===== config.mk =====
export PLATFORM = asap7
export DESIGN_NAME = program_loader
export DESIGN_NICKNAME = d
export VERILOG_FILES = /design/src/rtl/program_loader_pkg.sv /design/src/rtl/loader_csum.sv /design/src/rtl/program_loader.sv
export SDC_FILE = /design/constraint.sdc
export NUM_CORES = 1
export LEC_CHECK = 0
export BUFFER_PORTS_ARGS = -buffer_cell BUFx2_ASAP7_75t_R
export CORE_MARGIN = 1
export CORE_UTILIZATION = 45
export CORNER = WC
export CTS_BUF_LIST = BUFx4_ASAP7_75t_R BUFx8_ASAP7_75t_R
export DETAILED_ROUTE_END_ITERATION = 16
export GPL_TIMING_DRIVEN = 0
export PLACE_DENSITY = 0.77
export REMOVE_ABC_BUFFERS = 1
export SETUP_SLACK_MARGIN = 2.0
export SYNTH_ARGS = -nofsm -noshare
export SYNTH_HDL_FRONTEND = slang
export SYNTH_SLANG_ARGS = --single-unit

===== constraint.sdc =====
# times in ps, capacitances in fF
create_clock -name clk -period 1461 [get_ports clk]
set_input_delay 0 -clock clk [delete_from_list [all_inputs] [get_ports clk]]
set_output_delay 0 -clock clk [all_outputs]
set_load 2 [all_outputs]

===== src/rtl/program_loader_pkg.sv =====
`default_nettype none
// ============================================================================
//  Module  : program_loader_pkg
//  Brief   : State codes, state type and shared helpers for the program loader.
//  Rev     : 1.0  initial release
// ============================================================================
package program_loader_pkg;

    localparam int LD_STATE_W = 3;

    localparam logic [LD_STATE_W-1:0] LD_LEN  = 3'd0;
    localparam logic [LD_STATE_W-1:0] LD_DATA = 3'd1;
    localparam logic [LD_STATE_W-1:0] LD_CSUM = 3'd2;
    localparam logic [LD_STATE_W-1:0] LD_FILL = 3'd3;
    localparam logic [LD_STATE_W-1:0] LD_DONE = 3'd4;
    localparam logic [LD_STATE_W-1:0] LD_ERR  = 3'd5;

    typedef enum logic [LD_STATE_W-1:0] {
        ST_LEN  = LD_LEN,
        ST_DATA = LD_DATA,
        ST_CSUM = LD_CSUM,
        ST_FILL = LD_FILL,
        ST_DONE = LD_DONE,
        ST_ERR  = LD_ERR
    } ld_state_e;

    // States in which the loader consumes stream bytes.
    function automatic logic is_rx_state(input ld_state_e s);
        return (s == ST_LEN) || (s == ST_DATA) || (s == ST_CSUM);
    endfunction

endpackage
`default_nettype wire


===== src/rtl/loader_csum.sv =====
`default_nettype none
// ============================================================================
//  Module  : loader_csum
//  Brief   : 8-bit modular accumulator with clear, add-enable and compare.
//            Only built when CHECKSUM_EN is defined.
//  Rev     : 1.0  initial release
// ============================================================================
`ifdef CHECKSUM_EN
module loader_csum (
    input  logic       clk,
    input  logic       rst_n,
    input  logic       clr,
    input  logic       add_en,
    input  logic [7:0] add_data,
    input  logic [7:0] cmp_data,
    output logic       match
);

    logic [7:0] sum_q;
    logic [7:0] sum_d;

    always_comb begin
        sum_d = sum_q;
        if (clr) begin
            sum_d = '0;
        end else if (add_en) begin
            sum_d = sum_q + add_data;
        end
    end

    always_ff @(posedge clk or negedge rst_n) begin
        if (!rst_n) begin
            sum_q <= '0;
        end else begin
            sum_q <= sum_d;
        end
    end

    assign match = (cmp_data == sum_q);

endmodule
`endif
`default_nettype wire


===== src/rtl/program_loader.sv =====
`default_nettype none
// ============================================================================
//  Module  : program_loader
//  Brief   : Streams a length-prefixed program image into instruction memory,
//            zero-fills the rest and releases the core once complete.
//            Optional feature macro: CHECKSUM_EN (trailing checksum byte).
//  Rev     : 1.0  initial release
// ============================================================================
module program_loader
    import program_loader_pkg::*;
#(
    parameter int BITS        = 8,
    parameter int MEMORY_BITS = 8,
    parameter int MEMORY_SIZE = 256
) (
    input  logic                   clk,
    input  logic                   rst_n,
    input  logic                   in_valid,
    input  logic [7:0]             in_data,
    output logic                   in_ready,
    output logic                   im_we,
    output logic [BITS-1:0]        im_addr,
    output logic [MEMORY_BITS-1:0] im_wdata,
    output logic                   cpu_run,
    output logic                   load_done,
    output logic                   load_err
);

    // One extra bit so the counter can hold MEMORY_SIZE itself.
    localparam int               CNT_W      = BITS + 1;
    localparam logic [CNT_W-1:0] C_MEM_SIZE = CNT_W'(MEMORY_SIZE);
    localparam logic [CNT_W-1:0] C_ONE      = CNT_W'(1);

    ld_state_e              state_q, state_d;
    logic [CNT_W-1:0]       cnt_q, cnt_d;
    logic [CNT_W-1:0]       len_q, len_d;
    logic                   we_q, we_d;
    logic [BITS-1:0]        addr_q, addr_d;
    logic [MEMORY_BITS-1:0] wdata_q, wdata_d;
    logic                   done_q, done_d;

    logic                   accept;
    logic [CNT_W-1:0]       cnt_inc;

    assign in_ready = is_rx_state(state_q);
    assign accept   = in_valid & in_ready;
    assign cnt_inc  = cnt_q + C_ONE;

`ifdef CHECKSUM_EN
    logic csum_ok;
    logic err_q, err_d;

    loader_csum u_csum (
        .clk      (clk),
        .rst_n    (rst_n),
        .clr      (state_q == ST_LEN),
        .add_en   (accept && (state_q == ST_DATA)),
        .add_data (in_data),
        .cmp_data (in_data),
        .match    (csum_ok)
    );

    assign err_d = err_q | (state_q == ST_ERR);

    always_ff @(posedge clk or negedge rst_n) begin
        if (!rst_n) begin
            err_q <= 1'b0;
        end else begin
            err_q <= err_d;
        end
    end

    assign load_err = err_q;
`else
    assign load_err = 1'b0;
`endif

    always_comb begin
        state_d = state_q;
        cnt_d   = cnt_q;
        len_d   = len_q;
        we_d    = 1'b0;
        addr_d  = '0;
        wdata_d = '0;
        // Done is registered from the DONE state so it trails the last write by a cycle.
        done_d  = done_q | (state_q == ST_DONE);

        case (state_q)
            ST_LEN: begin
                if (accept) begin
                    len_d   = (in_data == 8'd0) ? C_MEM_SIZE : CNT_W'(in_data);
                    cnt_d   = '0;
                    state_d = ST_DATA;
                end
            end
            ST_DATA: begin
                if (accept) begin
                    we_d    = 1'b1;
                    addr_d  = cnt_q[BITS-1:0];
                    wdata_d = MEMORY_BITS'(in_data);
                    cnt_d   = cnt_inc;
                    if (cnt_inc == len_q) begin
`ifdef CHECKSUM_EN
                        state_d = ST_CSUM;
`else
                        state_d = (cnt_inc == C_MEM_SIZE) ? ST_DONE : ST_FILL;
`endif
                    end
                end
            end
`ifdef CHECKSUM_EN
            ST_CSUM: begin
                if (accept) begin
                    if (csum_ok) begin
                        state_d = (cnt_q == C_MEM_SIZE) ? ST_DONE : ST_FILL;
                    end else begin
                        state_d = ST_ERR;
                    end
                end
            end
`endif
            ST_FILL: begin
                we_d    = 1'b1;
                addr_d  = cnt_q[BITS-1:0];
                wdata_d = '0;
                cnt_d   = cnt_inc;
                if (cnt_inc == C_MEM_SIZE) begin
                    state_d = ST_DONE;
                end
            end
            ST_DONE: begin
                state_d = ST_DONE;
            end
            ST_ERR: begin
                state_d = ST_ERR;
            end
            default: begin
                state_d = ST_LEN;
            end
        endcase
    end

    always_ff @(posedge clk or negedge rst_n) begin
        if (!rst_n) begin
            state_q <= ST_LEN;
            cnt_q   <= '0;
            len_q   <= '0;
            we_q    <= 1'b0;
            addr_q  <= '0;
            wdata_q <= '0;
            done_q  <= 1'b0;
        end else begin
            state_q <= state_d;
            cnt_q   <= cnt_d;
            len_q   <= len_d;
            we_q    <= we_d;
            addr_q  <= addr_d;
            wdata_q <= wdata_d;
            done_q  <= done_d;
        end
    end

    assign im_we     = we_q;
    assign im_addr   = addr_q;
    assign im_wdata  = wdata_q;
    assign load_done = done_q;
    assign cpu_run   = done_q;

endmodule
`default_nettype wire

==> impl_metrics.toml <==
[pwr]
pwr_density_cell_nw_per_um2 = 2508
ir_drop_uv = 711.1
p_int_mw = 0.05669
p_seq_share_pct = 39.9
p_total_mw = 0.09085
p_sw_mw = 0.03383
power_frac_comb_pct = 46.2
p_leak_nw = 339.5
switching_share_pct = 37.23
p_clk_share_pct = 14.0

[detailed_routing]
first_pass_iters = 4
drt_iter0_drc = 39
vias = 1999
dr_wl_m4_um = 49
wl_m3_um = 246
wire_per_inst_um = 1.368
m2Wirelength_um = 164
ant_nets = 0
via_per_inst = 5.695
dr.max_layer_used = "M5"
route.detailed.drc = 0
routed_wl_um = 480

[sta]
grt_setup_unrepaired = "no"
clock_skew_ps = 4.312
worst_pin_slew_ps = 215.9
hold_viol = 0
hold_ws_ps = 2.280
period_minus_slack_ps = 540.3
fin_setup_tns_ps = 0
maxSlewHeadroom_pct = 32.54
finalCritPeriodShare_pct = 36.98
drv_slew = 0
setup_viol = 0
worst_slack_ps = 920.7
max_freq_ghz = 1.851

[grt]
grt_max_degree = 40
gr-total-overflow = 0
grt_pass1_wl_um = 801
grt_usage_pct = 6.210
grt_pass1_vias = 1889

[cells_and_area]
final_util_pct = 57.90
nets = 305
stdcell_count = 351
area_growth_pct = 23.75
drive_gt1_share_pct = 34.13
antennaDiodeCount = 0
fin_area_um2 = 36.23

[clock_network]
clkSlewWorstSetupHoldPaths_ps = 30
cts.sinks = 39
clk_latency_ps = 78
cts_made_buffers = 5
cts_root_buffer = "BUFx4"
ctsHtreeMaxLevel = 2
cts_tree = "built"
cts_buffer_depth = 2

[die]
rows = 29
die_h_um = 10.07
start_util_pct = 46.79
io_pins = 32
dieArea_um2 = 101.3
coreArea_um2 = 62.58
dieWidth_um = 10.07

[placement]
dpl-instance-area_um2 = 34.09
dp.cells = 325
dp_hpwl_um = 358.7
portBuffers = 30
dp_slack_ps = 921.5
routabilityCongestion = 0.5153

[worst_hold_path]
hold_path_class = "in2reg"
whs_endpoint = "len_q[8]"
hold_start = "in_data[6]"
holdPathStages = 5

[yosys]
yosys.area.top_type_share_pct = 50.50
yosysSeqAreaShare_pct = 50.50
ys_types = 29
syn_area_um2 = 29.28
synthArstFlopShare_pct = 100.0
yosysWarnings = 1
synth_area_per_cell_um2 = 0.1401
ys_top_cells_by_area = "DFFASRHQNx1 50%, AO21x1 6.3%, INVx1 6.0%"
ys.flop_type = "DFFASRHQNx1"
yosys_register_bits = 39
syn_inst = 209
synth_top_cell_by_area = "DFFASRHQNx1"

[run_status]
status = "complete, no violations"

[setup_path]
cp_data_required_time_ps = 1511
timing.rr.end = "cnt_q[7]"
worstPathMaxFanout = 18
ff2ff_path_depth = 7
startpoint_type = "flip-flop"
r2r_setup_slack_ps = 921
endpoint_kind = "flip-flop"
crit_type = "reg2reg"
crit_arrival_ps = 591
timing.rr.start = "state_q[0]"

[flow_run]
cap_viol_max_count = 0
kinds of logic after synthesis:
group | synth area share [%]
AO/OA/AOI/OAI | 13.30
XOR/XNOR | 4.382
buffers and inverters | 8.665
flip-flops | 50.50
other | 0.2988
AND/OR/NAND/NOR | 22.86
worst max-delay path by stage:
stage / start / to / depth (start not counted) / slack (ps)
after floorplan: cnt_q[0] / state_q[1] / 6 / 968
after global placement: state_q[0] / cnt_q[7] / 7 / 921
after detailed placement: state_q[0] / cnt_q[7] / 7 / 922
after CTS: state_q[0] / cnt_q[7] / 7 / 920
after global routing: state_q[0] / cnt_q[7] / 7 / 901
final: state_q[0] / cnt_q[7] / 7 / 921
flip-flops by register name (all words and copies together), names as in the netlist:
register,cells
cnt_q,9
cpu_run,1
im_addr,8
im_wdata,8
im_we,1
len_q,9
state_q,3
cells in the mapped netlist (4+ instances only):
cell / count
XNOR2x2: 5
NAND2x1: 8
OR2x2: 4
NOR2x1: 14
OA21x2: 7
INVx1: 40
AND4x1: 5
AND3x1: 5
OR3x1: 4
AO21x1: 21
OR4x1: 4
AND2x2: 17
DFFASRHQNx1: 39
BUFx2: 10
final cells by class:
class                   instances  area [um^2]
fillers                       336        26.35
flip-flops and latches         39        14.78
multi-input cells             117        11.87
repair buffers                 50        3.718
inverters                      41        1.808
tie cells                      40        1.750
well taps                      58        1.691
clock buffers                   6       0.6124
cell usage in the layout, fill, tap and decap left out, drive strengths merged:
cell | Yosys | final
AND2 | 17 | 17
AND3 | 5 | 5
AND4 | 5 | 5
AND5 | 2 | 2
AO21 | 21 | 21
AO221 | 1 | 1
AO32 | 3 | 3
AOI21 | 1 | 1
BUF | 10 | 56
DFFASRHQN | 39 | 39
INV | 41 | 41
NAND2 | 8 | 8
NOR2 | 14 | 14
OA21 | 7 | 7
OA211 | 2 | 2
OAI21 | 3 | 3
OAI22 | 1 | 1
OR2 | 6 | 6
OR3 | 4 | 4
OR4 | 6 | 6
OR5 | 3 | 3
TIEHI | 1 | 39
TIELO | 1 | 1
XNOR2 | 5 | 5
XOR2 | 3 | 3
repair_timing:
action | in CTS | in global routing
setup buffers | 0 | 0
endpoints found under the setup margin | 0 | 0
hold buffers | 20 | 0
endpoints found under the hold margin | 56 | 0
critical path: stages (launching register included):
cell and delay (ps):
DFFASRHQNx1 125, INVx1 54, AND4x1 94, NOR2x1 77, INVx2 74, OAI21x1 29
AO21x1 37, NAND2x1 19
power by group through the flow:
stage | clock (mW) | combinational (mW) | sequential (mW)
after global placement | 0 | 0.0406 | 0.0366
after CTS | 0.0129 | 0.0421 | 0.0362
after global routing | 0.0135 | 0.0442 | 0.0368
after detailed placement | 0 | 0.0413 | 0.0367
after floorplan | 0 | 0.0341 | 0.0357
final | 0.0127 | 0.0419 | 0.0362
routing by layer:
metal  GRT usage (%)  vias to the layer above
M1                 -                      797
M2             12.00                     1062
M3             13.01                      115
M4             2.839                       25
M5             2.494                        0
M6                 0                        0
M7                 0                        -
(Power assumes the default switching activity.)
